$ cat src/rtl/jtpang_pkg.sv
// Shared constants for the jtpang ROM arbiter: FSM state and grant encodings,
// plus the bus widths used by both requester ports and the memory side.
package jtpang_pkg;

    localparam int unsigned NREQ = 2;   // requesters: object and tile fetchers
    localparam int unsigned AW   = 22;  // memory word address width
    localparam int unsigned TW   = 19;  // widest requester address (tile side)
    localparam int unsigned DW   = 32;  // data width

    typedef enum logic [1:0] {
        ST_IDLE     = 2'd0,
        ST_WAIT_ACK = 2'd1,
        ST_WAIT_DOK = 2'd2
    } state_t;

    // Grant value doubles as the index of the requester slot.
    typedef enum logic {
        GNT_OBJ = 1'b0,
        GNT_CHR = 1'b1
    } grant_t;

endpackage

$ cat src/rtl/jtpang_rom_arb.sv
// Two-requester ROM arbiter with a one-word cache per requester.
// Each requester keeps the last fetched word, the address it was issued for and
// a valid flag; a hit answers combinationally, a miss queues a memory fetch.
// Fetches are never aborted by the requester; grants alternate on contention.
module jtpang_rom_arb
    import jtpang_pkg::*;
#(
    parameter logic [AW-1:0] OBJ_OFFSET = 22'h00_0000,
    parameter logic [AW-1:0] CHR_OFFSET = 22'h02_0000
) (
    input  logic          rst,
    input  logic          clk,

    input  logic          obj_cs,
    input  logic [16:0]   obj_addr,
    output logic [DW-1:0] obj_data,
    output logic          obj_ok,

    input  logic          chr_cs,
    input  logic [TW-1:0] chr_addr,
    output logic [DW-1:0] chr_data,
    output logic          chr_ok,

    output logic          mem_req,
    output logic [AW-1:0] mem_addr,
    input  logic          mem_ack,
    input  logic          mem_dok,
    input  logic [DW-1:0] mem_din
);

    // Requester ports gathered into slot-indexed vectors.
    logic [NREQ-1:0]         req_cs;
    logic [NREQ-1:0]         req_ok;
    logic [NREQ-1:0]         req_pend;
    logic [NREQ-1:0][TW-1:0] req_addr;
    logic [NREQ-1:0][AW-1:0] req_off;
    logic [NREQ-1:0][DW-1:0] req_data;

    assign req_cs[GNT_OBJ]   = obj_cs;
    assign req_cs[GNT_CHR]   = chr_cs;
    assign req_addr[GNT_OBJ] = {{(TW-17){1'b0}}, obj_addr};
    assign req_addr[GNT_CHR] = chr_addr;
    assign req_off[GNT_OBJ]  = OBJ_OFFSET;
    assign req_off[GNT_CHR]  = CHR_OFFSET;

    assign obj_ok   = req_ok[GNT_OBJ];
    assign obj_data = req_data[GNT_OBJ];
    assign chr_ok   = req_ok[GNT_CHR];
    assign chr_data = req_data[GNT_CHR];

    state_t        state_q, state_d;
    grant_t        gnt_q, gnt_d;     // slot granted most recently (also the active one)
    grant_t        sel;
    logic          mem_req_q, mem_req_d;
    logic [AW-1:0] mem_addr_q, mem_addr_d;
    logic          issue;            // a fetch is launched on this edge
    logic          store;            // returning data lands on this edge

    assign mem_req  = mem_req_q;
    assign mem_addr = mem_addr_q;

    // Round-robin pick: on a tie take the slot not served last.
    always_comb begin
        if (&req_pend) begin
            sel = (gnt_q == GNT_OBJ) ? GNT_CHR : GNT_OBJ;
        end else if (req_pend[GNT_CHR]) begin
            sel = GNT_CHR;
        end else begin
            sel = GNT_OBJ;
        end
    end

    // Fetch sequencer: issue, wait for acceptance, wait for data.
    always_comb begin
        // NOTE: every output gets a default first, so no path leaves one unassigned and no latch is inferred.
        state_d    = state_q;
        gnt_d      = gnt_q;
        mem_req_d  = mem_req_q;
        mem_addr_d = mem_addr_q;
        issue      = 1'b0;
        store      = 1'b0;
        case (state_q)
            ST_IDLE: begin
                if (|req_pend) begin
                    issue      = 1'b1;
                    gnt_d      = sel;
                    mem_req_d  = 1'b1;
                    mem_addr_d = req_off[sel] + {{(AW-TW){1'b0}}, req_addr[sel]};
                    state_d    = ST_WAIT_ACK;
                end
            end
            ST_WAIT_ACK: begin
                if (mem_ack) begin
                    mem_req_d = 1'b0;
                    state_d   = ST_WAIT_DOK;
                end
            end
            ST_WAIT_DOK: begin
                if (mem_dok) begin
                    store   = 1'b1;
                    state_d = ST_IDLE;
                end
            end
            default: state_d = ST_IDLE;
        endcase
    end

    // Sequencer registers; reset drops any transaction in flight.
    always_ff @(posedge clk or posedge rst) begin
        if (rst) begin
            // NOTE: state uses non-blocking assignments so every flop samples pre-edge values.
            state_q    <= ST_IDLE;
            gnt_q      <= GNT_CHR;
            mem_req_q  <= 1'b0;
            mem_addr_q <= '0;
        end else begin
            state_q    <= state_d;
            gnt_q      <= gnt_d;
            mem_req_q  <= mem_req_d;
            mem_addr_q <= mem_addr_d;
        end
    end

    // One identical cache slot per requester.
    for (genvar i = 0; i < NREQ; i++) begin : g_req
        localparam grant_t ME = grant_t'(i);

        logic [DW-1:0] data_q, data_d;
        logic [TW-1:0] tag_q, tag_d;
        logic          valid_q, valid_d;

        assign req_ok[ME]   = req_cs[ME] & valid_q & (tag_q == req_addr[ME]);
        assign req_pend[ME] = req_cs[ME] & ~req_ok[ME];
        assign req_data[ME] = data_q;

        // Launch retags and invalidates the slot; returning data revalidates it.
        always_comb begin
            data_d  = data_q;
            tag_d   = tag_q;
            valid_d = valid_q;
            if (issue && gnt_d == ME) begin
                tag_d   = req_addr[ME];
                valid_d = 1'b0;
            end
            if (store && gnt_q == ME) begin
                data_d  = mem_din;
                valid_d = 1'b1;
            end
        end

        // Slot registers.
        always_ff @(posedge clk or posedge rst) begin
            if (rst) begin
                // NOTE: the data word is reset too, so outputs are defined from reset rather than left as X.
                data_q  <= '0;
                tag_q   <= '0;
                valid_q <= 1'b0;
            end else begin
                data_q  <= data_d;
                tag_q   <= tag_d;
                valid_q <= valid_d;
            end
        end
    end

endmodule

$ cat config.mk
export PLATFORM = asap7
export DESIGN_NAME = jtpang_rom_arb
export DESIGN_NICKNAME = d
export VERILOG_FILES = /design/src/rtl/jtpang_pkg.sv /design/src/rtl/jtpang_rom_arb.sv
export SDC_FILE = /design/constraint.sdc
export NUM_CORES = 1
export LEC_CHECK = 0
export ABC_AREA = 1
export ABC_CLOCK_PERIOD_IN_PS = 1220
export BUFFER_PORTS_ARGS = -buffer_cell BUFx4_ASAP7_75t_R
export CAP_MARGIN = 15
export CORE_MARGIN = 2
export CORE_UTILIZATION = 50
export CORNER = TC
export DETAILED_ROUTE_END_ITERATION = 8
export GPL_ROUTABILITY_DRIVEN = 0
export PLACE_DENSITY = 0.72
export REMOVE_ABC_BUFFERS = 1
export SLEW_MARGIN = 0
export SYNTH_ARGS = -nofsm -noshare
export SYNTH_HDL_FRONTEND = slang
export SYNTH_SLANG_ARGS = --single-unit
$ cat constraint.sdc
# times in ps, capacitances in fF
create_clock -name clk -period 1220 [get_ports clk]
set_input_delay 244 -clock clk [delete_from_list [all_inputs] [get_ports clk]]
set_output_delay 244 -clock clk [all_outputs]
set_load 1 [all_outputs]
# Yosys cells after proc, flatten, opt, wreduce, memory -nomap -nowiden
# Cells that the tools add are included.
# W data, S select, Z words.
[op_classes] add_sub_neg=1 n_lt_le_gt_ge=1 n_eq_ne=7 mux=24 bitwise_logic=10 reduce_logical=13
[ops] operator="$mux W19" count=2
[ops] operator="$add A22 B19 Y22" count=1
[ops] operator="$mux W22" count=1
[ops] operator="$eq A19 B19 Y1" count=1
[ops] operator="$mux W18" count=1
[ops] operator="$eq A17 B17 Y1" count=1
[ops] operator="$mux W1" count=15
[ops] operator="$and A1 B1 Y1" count=6
[ops] operator="$mux W2" count=3
[ops] operator="$ne A2 B2 Y1 const B" count=3
[ops] operator="$pmux W2 S3" count=1
[ops] operator="$reduce_and A3 Y1" count=2
[ops] operator="$reduce_bool A2 Y1" count=3
[ops] operator="$logic_and A1 B1 Y1" count=4
[ops] operator="$not A1 Y1" count=4
[ops] operator="$reduce_and A2 Y1" count=2
[ops] operator="$eq A2 B1 Y1 const B" count=1
[ops] operator="$eq A2 B2 Y1 const B" count=1
[ops] operator="$logic_not A2 Y1" count=1
[ops] operator="$lt A1 B2 Y1 const B" count=1
[ops] operator="$pmux W1 S2" count=1
[ops] operator="$reduce_or A2 Y1" count=1
[totals] register_bits=128 out_inout_bits=89 word_cells=66

# Logic depth before layout (Yosys ltp)
# Gate-level depths: netlist of the first run.
[logic_depth] word_depth=12 mapped_depth=15

# Worst setup path after synthesis of the first run
# OpenSTA, ideal clock, no wires.
[synth_timing] path_type="in2out" from="input port chr_addr[6]" to="output port chr_ok" arrival_ps=371.3 slack_ps=604.7 cell_stages=4 cell_sequence="INVx1 OA21x2 AND5x1 AND5x1"
[synth_between] elab_chain_cells=2
[synth_lines] element="start, declared" line_no="jtpang_rom_arb.sv:20" text="input logic [TW-1:0] chr_addr,"
[synth_lines] element="$eq A19 B19 Y1" line_no="jtpang_rom_arb.sv:132" text="assign req_ok[ME] = req_cs[ME] & valid_q & (tag_q == req_addr[ME]);"
[synth_lines] element="$and A1 B1 Y1" line_no="jtpang_rom_arb.sv:132"
[synth_lines] element="end, declared" line_no="jtpang_rom_arb.sv:22" text="output logic chr_ok,"
# No other way between the ends.

# Worst setup path in the final report of the first run
# Same ends and word-level chain as after synthesis.

==> run_results.csv, run 1 <==
group,metric,value,unit
clocking,cts_hold_buf,0,
timing,min_period_over_period,0.5560,
floorplan,die_h,18.53,um
floorplan,chipWidth,18.53,um
global_routing,grt_pass1_vias,7062,
layout,num-nets-final,1143,
clocking,ctsResizeCount,0,
synth,seq_area_frac_synth,0.4527,
clocking,tritoncts,"built",
critical_path,path_cells,"BUFx4 -> INVx1 -> OA21x2 -> AND5x1 -> AND5x1 -> BUFx4",
routing,vias_per_cell,6.377,
routing,drt_iter0_drc,154,
routing,ant_nets,0,
critical_path,cp-end-kind,"primary output",
critical_path,crit_fanout,5,
routing,routedWlPerCell,2.061,um
timing,worst_slew_pin_slew,269.1,ps
clocking,clockBufferDepth,2,
worst_hold_path,holdCritPathClass,"register to register",
flow_run,drv_cap,0,
placement,port_buffers,160,
critical_path,critical_path_required,976,ps
critical_path,max_stage_delay,40,ps
synth,synthCells,798,
power_and_ir_drop,powerDensity,5113,nW/um^2
critical_path,start_kind,"primary input",
synth,synth_cell_type_count,30,
critical_path,crit_buf_inv,3,
layout,areaGrowthSynthToFinish,26.67,%
floorplan,io_pins,163,
placement,dp_hpwl,1838,um
clocking,cts_setup_buffers,0,
routing,drc,0,
layout,fillers,1167,
global_routing,grt_max_degree,67,
clocking,htree_levels,4,
routing,firstDrtPassIters,3,
global_routing,grt_pass1_wl,3790,um
global_routing,grt-ovfl-total,0,
clocking,path_clk_slew,15,ps
layout,diodes,0,
synth,yosysWarnings,1,
timing,fmax,1474,MHz
power_and_ir_drop,p_leak,89.50,nW
timing,finalSetupViolCount,0,
timing,finalMaxSlewViolations,0,
critical_path,ff2ff_setup_slack,689,ps
routing,dr_total_vias,7576,
layout,drive_above_1_share,0.2209,
timing,clock_skew,6.004,ps
outcome,outcome,"finished clean",
floorplan,core_area,207.1,sq um
critical_path,crit_family,"simple AND/OR/NAND/NOR gates",
layout,layout.cells.non_filler,1188,
timing,hold_viol_final,0,
floorplan,std_cell_rows,53,
clocking,cts_root_buffer,"BUFx4",
synth,avgSynthCellArea,0.1322,sq um
routing,wl,2448,um
critical_path,critPathKind,"primary input to primary output",
critical_path,crit_slowest_cell,"AND5x1",
clocking,clock_latency,84,ps
global_routing,grt_usage,0.08623,
timing,fin_tns_setup,0,ps
timing,rsz0062_at_grt,"false",
synth,synthesis.area,105.5,sq um
clocking,clock-sinks,126,
timing,relSlewSlack,0.1589,
floorplan,start_util,0.5094,
placement,dp.cells,1156,
synth,ys_ff_latch,126,
timing,fin_crit,678.3,ps
layout,fin_util,0.6453,
clocking,cts_buffers,17,
critical_path,crit_arrival,434,ps
floorplan,die-area,343.2,sq um
power_and_ir_drop,ir_drop,1.506,mV
==> cells by family after synthesis <==
family / after synthesis / share of synthesized area
simple gates: 230 / 0.1975
flops: 126 / 0.4527
compound gates: 212 / 0.2188
other cells: 2 / 0.0008292
xor+xnor: 14 / 0.02128
buf+inv: 214 / 0.1089
==> power breakdown <==
| part | internal (mW) | switching [mW] | total, mW |
|---|---|---|---|
| combinational | 0.146 | 0.181 | 0.326 |
| sequential | 0.197 | 0.0319 | 0.229 |
| clock | 0.0676 | 0.0606 | 0.128 |
| total | 0.410 | 0.273 | 0.683 |
==> area by class of cell <==
| class | count | area [sq um] | area share |
|---|---|---|---|
| tie | 128 | 5.599 | 0.04189 |
| clock buffer | 18 | 3.543 | 0.02651 |
| multi-input combinational | 456 | 46.16 | 0.3454 |
| timing repair buffer | 168 | 17.15 | 0.1283 |
| sequential | 126 | 47.76 | 0.3574 |
| tap | 106 | 3.091 | 0.02313 |
| clock inverter | 14 | 2.581 | 0.01931 |
| inverter | 172 | 7.757 | 0.05804 |
==> final timing paths <==
check,from,to,cells after the start
max,chr_addr[6],chr_ok,6
min,mem_addr[17],mem_addr[17],1
max reg2reg,g_req[1].tag_q[18],g_req[1].tag_q[17],12
min reg2reg,mem_addr[17],mem_addr[17],1
max in group asynchronous,rst,gnt_q,3
min in group asynchronous,rst,obj_data[19],2
==> sequential cells by signal (all words and copies together) (netlist names) <==
signal and count:
mem_addr 20, state_q 2, obj_data 32, gnt_q 1
g_req.tag_q 36, chr_data 32, mem_req 1, g_req.valid_q 2
==> layer usage <==
layer | wire (um) | up-vias | track usage
M1 | - | 2919 | -
M2 | 870 | 4085 | 0.1825
M3 | 1120 | 471 | 0.1593
M4 | 340 | 101 | 0.05288
M5 | 118 | 0 | 0.03163
M6 | 0 | 0 | 0
M7 | 0 | - | 0
==> synthesized netlist by cell type, drive strengths merged <==
cell type | instances | area [sq um]
XOR2 | 10 | 1.604
INV | 172 | 7.727
TIEHI | 1 | 0.04374
BUF | 42 | 3.762
AO22 | 1 | 0.1312
OA21 | 4 | 0.4082
NOR3 | 2 | 0.3208
NOR2 | 72 | 6.357
OAI21 | 100 | 11.66
DFFASRHQN | 126 | 47.76
AND2 | 9 | 0.7873
NAND3 | 3 | 0.4811
TIELO | 1 | 0.04374
AOI22 | 8 | 1.166
AOI21 | 23 | 2.683
AND3 | 66 | 5.774
AND5 | 6 | 0.6998
AO21 | 70 | 6.124
OAI22 | 5 | 0.7290
NAND2 | 72 | 6.415
AOI211 | 1 | 0.1750
XNOR2 | 4 | 0.6415
==> cell usage in the layout, fill, tap and decap left out, types with 7 or more instances in the layout <==
cell type | synthesis | final
BUFx10 | 0 | 17
NOR2x1 | 71 | 71
AOI22x1 | 8 | 8
XOR2x2 | 10 | 10
TIEHIx1 | 1 | 126
AND2x2 | 9 | 9
AOI21x1 | 23 | 23
DFFASRHQNx1 | 126 | 126
BUFx3 | 9 | 7
OAI21x1 | 100 | 100
BUFx4 | 0 | 161
AO21x1 | 70 | 70
INVx1 | 164 | 163
AND3x1 | 66 | 66
NAND2x1 | 70 | 70
==> worst register-to-register path, stage by stage (launching register included) <==
cell and delay (ps):
DFFASRHQNx1 64, INVx1 26, OAI22x1 25, NOR2x1 18, NAND2x1 16, NOR2x1 16, AOI21x1 48, BUFx10 47
OAI21x1 17, BUFx3 64, INVx5 60, NAND2x2 70, AOI22x1 34
==> per-stage QoR <==
step	setup slack (ps)	hold slack [ps]	total power, mW	area (sq um)
floorplan	408.1	55.54	0.4547	107.3
global placement	482.3	58.25	0.5581	127.3
detailed placement	505.4	58.55	0.5597	127.5
CTS	543.0	58.07	0.6885	133.6
global route	539.2	60.44	0.7117	133.6
finish	541.7	58.86	0.6833	133.6
Note: power is estimated with default switching activity, not from simulation.
==> inputs of run 2 (changes only) <==
Settings changed: ABC_CLOCK_PERIOD_IN_PS 1220 to 610, PLACE_DENSITY 0.72 to 0.74.
Clock period 1220 ps to 610 ps, I/O delays scaled along.
==> run_results.csv, run 2 (synthesized netlist as in run 1, its figures left out) <==
group,metric,value,unit
clocking,clockBufferDepth,2,
worst_hold_path,holdCritStartpoint,"mem_dok",
critical_path,max_stage_delay,77,ps
clocking,path_clk_slew,15,ps
power_and_ir_drop,ir_drop,2.550,mV
routing,ant_nets,0,
global_routing,grt_usage,0.08759,
layout,drive_above_1_share,0.2238,
routing,wl,2460,um
critical_path,start_kind,"register",
placement,dp_hpwl,1869,um
clocking,cts_root_buffer,"BUFx4",
critical_path,path_cells,"XOR2x2 -> AND5x1 -> AND5x1 -> BUFx4",
global_routing,grt_max_degree,77,
layout,fin_util,0.6418,
routing,dr_wl_m4,348,um
timing,finalMaxSlewViolations,0,
power_and_ir_drop,p_leak,89.67,nW
floorplan,std_cell_rows,53,
floorplan,die_h,18.53,um
routing,firstDrtPassIters,4,
placement,preCtsSetupSlack,127.3,ps
placement,port_buffers,160,
timing,worst_slew_pin_slew,252.6,ps
critical_path,crit_arrival,313,ps
routing,vias_per_cell,6.469,
clocking,cts_setup_buffers,0,
global_routing,grt_pass1_vias,7155,
clocking,cts_hold_buf,0,
floorplan,core_area,207.1,sq um
global_routing,grt_use_m4,0.05458,
timing,fin_crit,435.2,ps
global_routing,grt.busiest_layer,"M2",
timing,fin_ws,174.8,ps
layout,final_common_cell,"INVx1",
layout,areaGrowthSynthToFinish,25.98,%
timing,relSlewSlack,0.2105,
critical_path,crit_path_start,"g_req[1].tag_q[16]",
layout,final_cell_mix,"INVx1, BUFx4, DFFASRHQNx1, TIEHIx1, OAI21x1",
routing,wl_m3,1102,um
routing,routedWlPerCell,2.064,um
critical_path,critPathKind,"register to primary output",
timing,clock_skew,5.102,ps
floorplan,die-area,343.2,sq um
clocking,clock_latency,84,ps
critical_path,critical_path_required,488,ps
critical_path,cp-end-kind,"primary output",
layout,regMostFlops,"g_req.tag_q",
timing,fmax,2298,MHz
critical_path,crit_slowest_cell,"DFFASRHQNx1",
timing,min_period_over_period,0.7135,
critical_path,crit_fanout,4,
clocking,cts_buffers,17,
power_and_ir_drop,p_total,1.362,mW
power_and_ir_drop,powerDensity,10240,nW/um^2
timing,finalSetupViolCount,0,
clocking,tritoncts,"built",
clocking,ctsResizeCount,0,
critical_path,ff2ff_setup_slack,198,ps
layout,largest_reg_flops,36,
timing,rsz0062_at_grt,"false",
floorplan,chipWidth,18.53,um
critical_path,r2r_start,"g_req[1].tag_q[17]",
layout,num-nets-final,1147,
global_routing,grt-ovfl-total,0,
routing,drt_iter0_drc,194,
critical_path,r2r-end,"mem_addr[10]",
floorplan,start_util,0.5094,
timing,hold_viol_final,0,
critical_path,reg2reg_depth,10,
critical_path,crit_path_end,"chr_ok",
flow_run,drv_cap,0,
critical_path,cp_common_cell,"AND5x1",
outcome,outcome,"finished clean",
global_routing,use_m2,0.1874,
global_routing,grt_pass1_wl,3830,um
worst_hold_path,holdCritPathClass,"primary input to register",
clocking,htree_levels,4,
routing,drc,0,
routing,dr_total_vias,7711,
global_routing,grt_use_m3,0.1574,
layout,diodes,0,
routing,wl_m2,866,um
clocking,clock-sinks,126,
floorplan,io_pins,163,
run 2: cell count changes in the layout (fill, tap and decap cells not counted), sizes merged:
| cell | delta |
|---|---|
| CKINVDC | -4 |
| INV | +4 |
| BUF | +4 |
run 2: worst min-delay path by stage:
| stage | to | depth (start not counted) |
|---|---|---|
| floorplan | mem_addr[17] | 1 |
| global placement | mem_addr[17] | 1 |
| detailed placement | mem_addr[17] | 1 |
| CTS | state_q[1] | 2 |
| global route | state_q[1] | 2 |
| finish | state_q[1] | 2 |
run 2: critical path: cells and delay by family (launching register included):
kind          cells  cell delay [ps]
xor+xnor          1               43
buf+inv           1               26
flops             1               77
simple gates      2               83
run 2: layout make-up:
cell class / instances / area (sq um)
fill: 1175 / 74.18
clock buffer: 18 / 3.543
sequential: 126 / 47.76
inverter: 172 / 7.757
tie: 128 / 5.599
multi-input combinational: 456 / 46.16
clock inverter: 14 / 1.560
timing repair buffer: 172 / 17.44
tap: 106 / 3.091
run 2: power breakdown:
part	internal (mW)	switching (mW)	total, mW
Sequential	0.394	0.0625	0.456
Combinational	0.293	0.364	0.657
Clock	0.133	0.116	0.248
Total	0.819	0.543	1.36
run 2: through the flow:
stage	hold slack, ps	cell area [sq um]	cells	setup TNS, ps
after detailed placement	58.21	127.8	1160	0
after CTS	49.82	132.9	1192	0
after floorplan	55.54	107.3	882	-2915
after global placement	57.90	127.8	1160	0
final	54.07	132.9	1192	0
after global routing	48.09	132.9	1192	0
run 2: layer usage:
layer  part of all wire  vias up
M1                    -     2927
M2                 0.35     4172
M3                 0.45      501
M4                 0.14      111
M5                0.058        0
M6                    0        0
M7                    0        -
==> inputs of run 3 (changes only) <==
Settings changed: ABC_CLOCK_PERIOD_IN_PS 610 to 400.
Clock period 610 ps to 400 ps, I/O delays scaled along.
==> run_results.csv, run 3 (synthesized netlist as in run 1, its figures left out) <==
group,metric,value,unit
worst_hold_path,holdPathStages,2,
critical_path,r2r-end,"g_req[1].tag_q[17]",
critical_path,r2r_start,"g_req[1].tag_q[5]",
layout,layout.cells.non_filler,1202,
critical_path,cp_common_cell,"AND5x1",
floorplan,io_pins,163,
placement,port_buffers,160,
floorplan,core_area,207.1,sq um
floorplan,die-area,343.2,sq um
timing,finalSetupViolCount,0,
layout,final_common_cell,"INVx1",
critical_path,path_cells,"NAND2x1 -> OA21x2 -> AND5x1 -> AND5x1 -> BUFx4f",
routing,vias_per_cell,6.468,
outcome,outcome,"finished clean",
flow_run,drv_cap,0,
clocking,cts_hold_buf,0,
routing,dr_total_vias,7775,
timing,fin_tns_setup,0,ps
worst_hold_path,holdCritPathClass,"primary input to register",
global_routing,grt-ovfl-total,0,
power_and_ir_drop,ir_drop,5.110,mV
critical_path,crit_arrival,307,ps
critical_path,cp-end-kind,"primary output",
timing,fin_crit,386.9,ps
clocking,cts_root_buffer,"BUFx4",
timing,clock_skew,6.022,ps
layout,regMostFlops,"g_req.tag_q",
floorplan,start_util,0.5094,
floorplan,chipWidth,18.53,um
routing,ant_nets,0,
placement,dp.cells,1168,
critical_path,critPathKind,"register to primary output",
layout,diodes,0,
routing,firstDrtPassIters,4,
global_routing,grt_pass1_vias,7186,
placement,dp_hpwl,1891,um
layout,drive_above_1_share,0.2327,
timing,finalMaxSlewViolations,0,
layout,num-nets-final,1157,
clocking,cts_buffers,17,
layout,final_cell_mix,"INVx1, BUFx4, DFFASRHQNx1, TIEHIx1, OAI21x1",
timing,relSlewSlack,0.6002,
timing,fmax,2584,MHz
floorplan,die_h,18.53,um
clocking,path_clk_slew,17,ps
critical_path,reg2reg_depth,11,
power_and_ir_drop,p_leak,91.76,nW
routing,wl,2462,um
worst_hold_path,min_to,"state_q[1]",
timing,worst_slew_pin_slew,127.9,ps
timing,min_period_over_period,0.9673,
critical_path,max_stage_delay,72,ps
layout,areaGrowthSynthToFinish,27.45,%
layout,fin_util,0.6493,
global_routing,grt_pass1_wl,3800,um
critical_path,critical_path_required,320,ps
clocking,tritoncts,"built",
global_routing,grt_usage,0.08661,
critical_path,start_kind,"register",
clocking,clock_latency,85,ps
routing,drc,0,
layout,largest_reg_flops,36,
floorplan,std_cell_rows,53,
routing,routedWlPerCell,2.048,um
power_and_ir_drop,powerDensity,15570,nW/um^2
global_routing,grt_max_degree,67,
clocking,htree_levels,4,
critical_path,crit_slowest_cell,"DFFASRHQNx1",
worst_hold_path,holdCritStartpoint,"mem_dok",
routing,drt_iter0_drc,114,
timing,hold_viol_final,0,
timing,rsz0062_at_grt,"false",
clocking,clock-sinks,126,
critical_path,crit_fanout,3,
clocking,clockBufferDepth,2,
critical_path,ff2ff_setup_slack,42,ps
critical_path,crit_path_start,"g_req[1].tag_q[5]",
==> run 3: worst max-delay path by stage <==
stage                        endpoint  slack, ps
finish                         chr_ok         13
global route                   chr_ok          4
CTS                            chr_ok          3
detailed placement       mem_addr[11]         19
global placement         mem_addr[11]         23
floorplan           g_req[0].tag_q[0]       -248
==> run 3: final cells by class <==
cell class | instances | area (sq um)
repair buffers | 182 | 18.62
clock buffers | 19 | 3.747
multi-input cells | 456 | 46.16
inverters | 172 | 7.786
clock inverters | 13 | 1.691
flip-flops and latches | 126 | 47.76
well taps | 106 | 3.091
fillers | 1133 | 72.64
tie cells | 128 | 5.599
==> run 3: where the power goes <==
group / total (mW) / internal, mW / switching, mW
sequential: 0.697 / 0.600 / 0.0964
clock: 0.386 / 0.212 / 0.175
combinational: 1.01 / 0.455 / 0.556
total: 2.09 / 1.27 / 0.827
==> run 3: per-layer routing <==
layer | global-route usage | vias up | wire length [um] | share of wire
M7 | 0 | - | 0 | 0
M6 | 0 | 0 | 0 | 0
M5 | 0.03524 | 2 | 148 | 0.060
M4 | 0.05027 | 129 | 331 | 0.13
M3 | 0.1569 | 507 | 1099 | 0.45
M2 | 0.1867 | 4190 | 882 | 0.36
M1 | - | 2947 | - | -
==> run 3: critical path, delay by kind of cell (launching register included) <==
kind	cells	cell delay [ps]
AO/OA/AOI/OAI	1	24
buffers and inverters	1	20
flip-flops	1	72
AND/OR/NAND/NOR	3	107
==> run 3: what timing repair did <==
item	CTS	global route
resized for setup	0	3
setup buffers	0	2
setup endpoints to repair	0	1
==> run 3: metrics by stage <==
step / setup WS, ps / cell area (sq um) / hold slack (ps) / power, mW
after detailed placement: 18.85 / 128.8 / 58.00 / 1.717
after global placement: 22.78 / 128.8 / 58.01 / 1.712
after CTS: 2.570 / 134.2 / 9.558 / 2.105
final: 13.07 / 134.5 / 10.41 / 2.094
after floorplan: -247.9 / 107.3 / 55.54 / 1.387
after global routing: 3.838 / 134.5 / 5.735 / 2.178
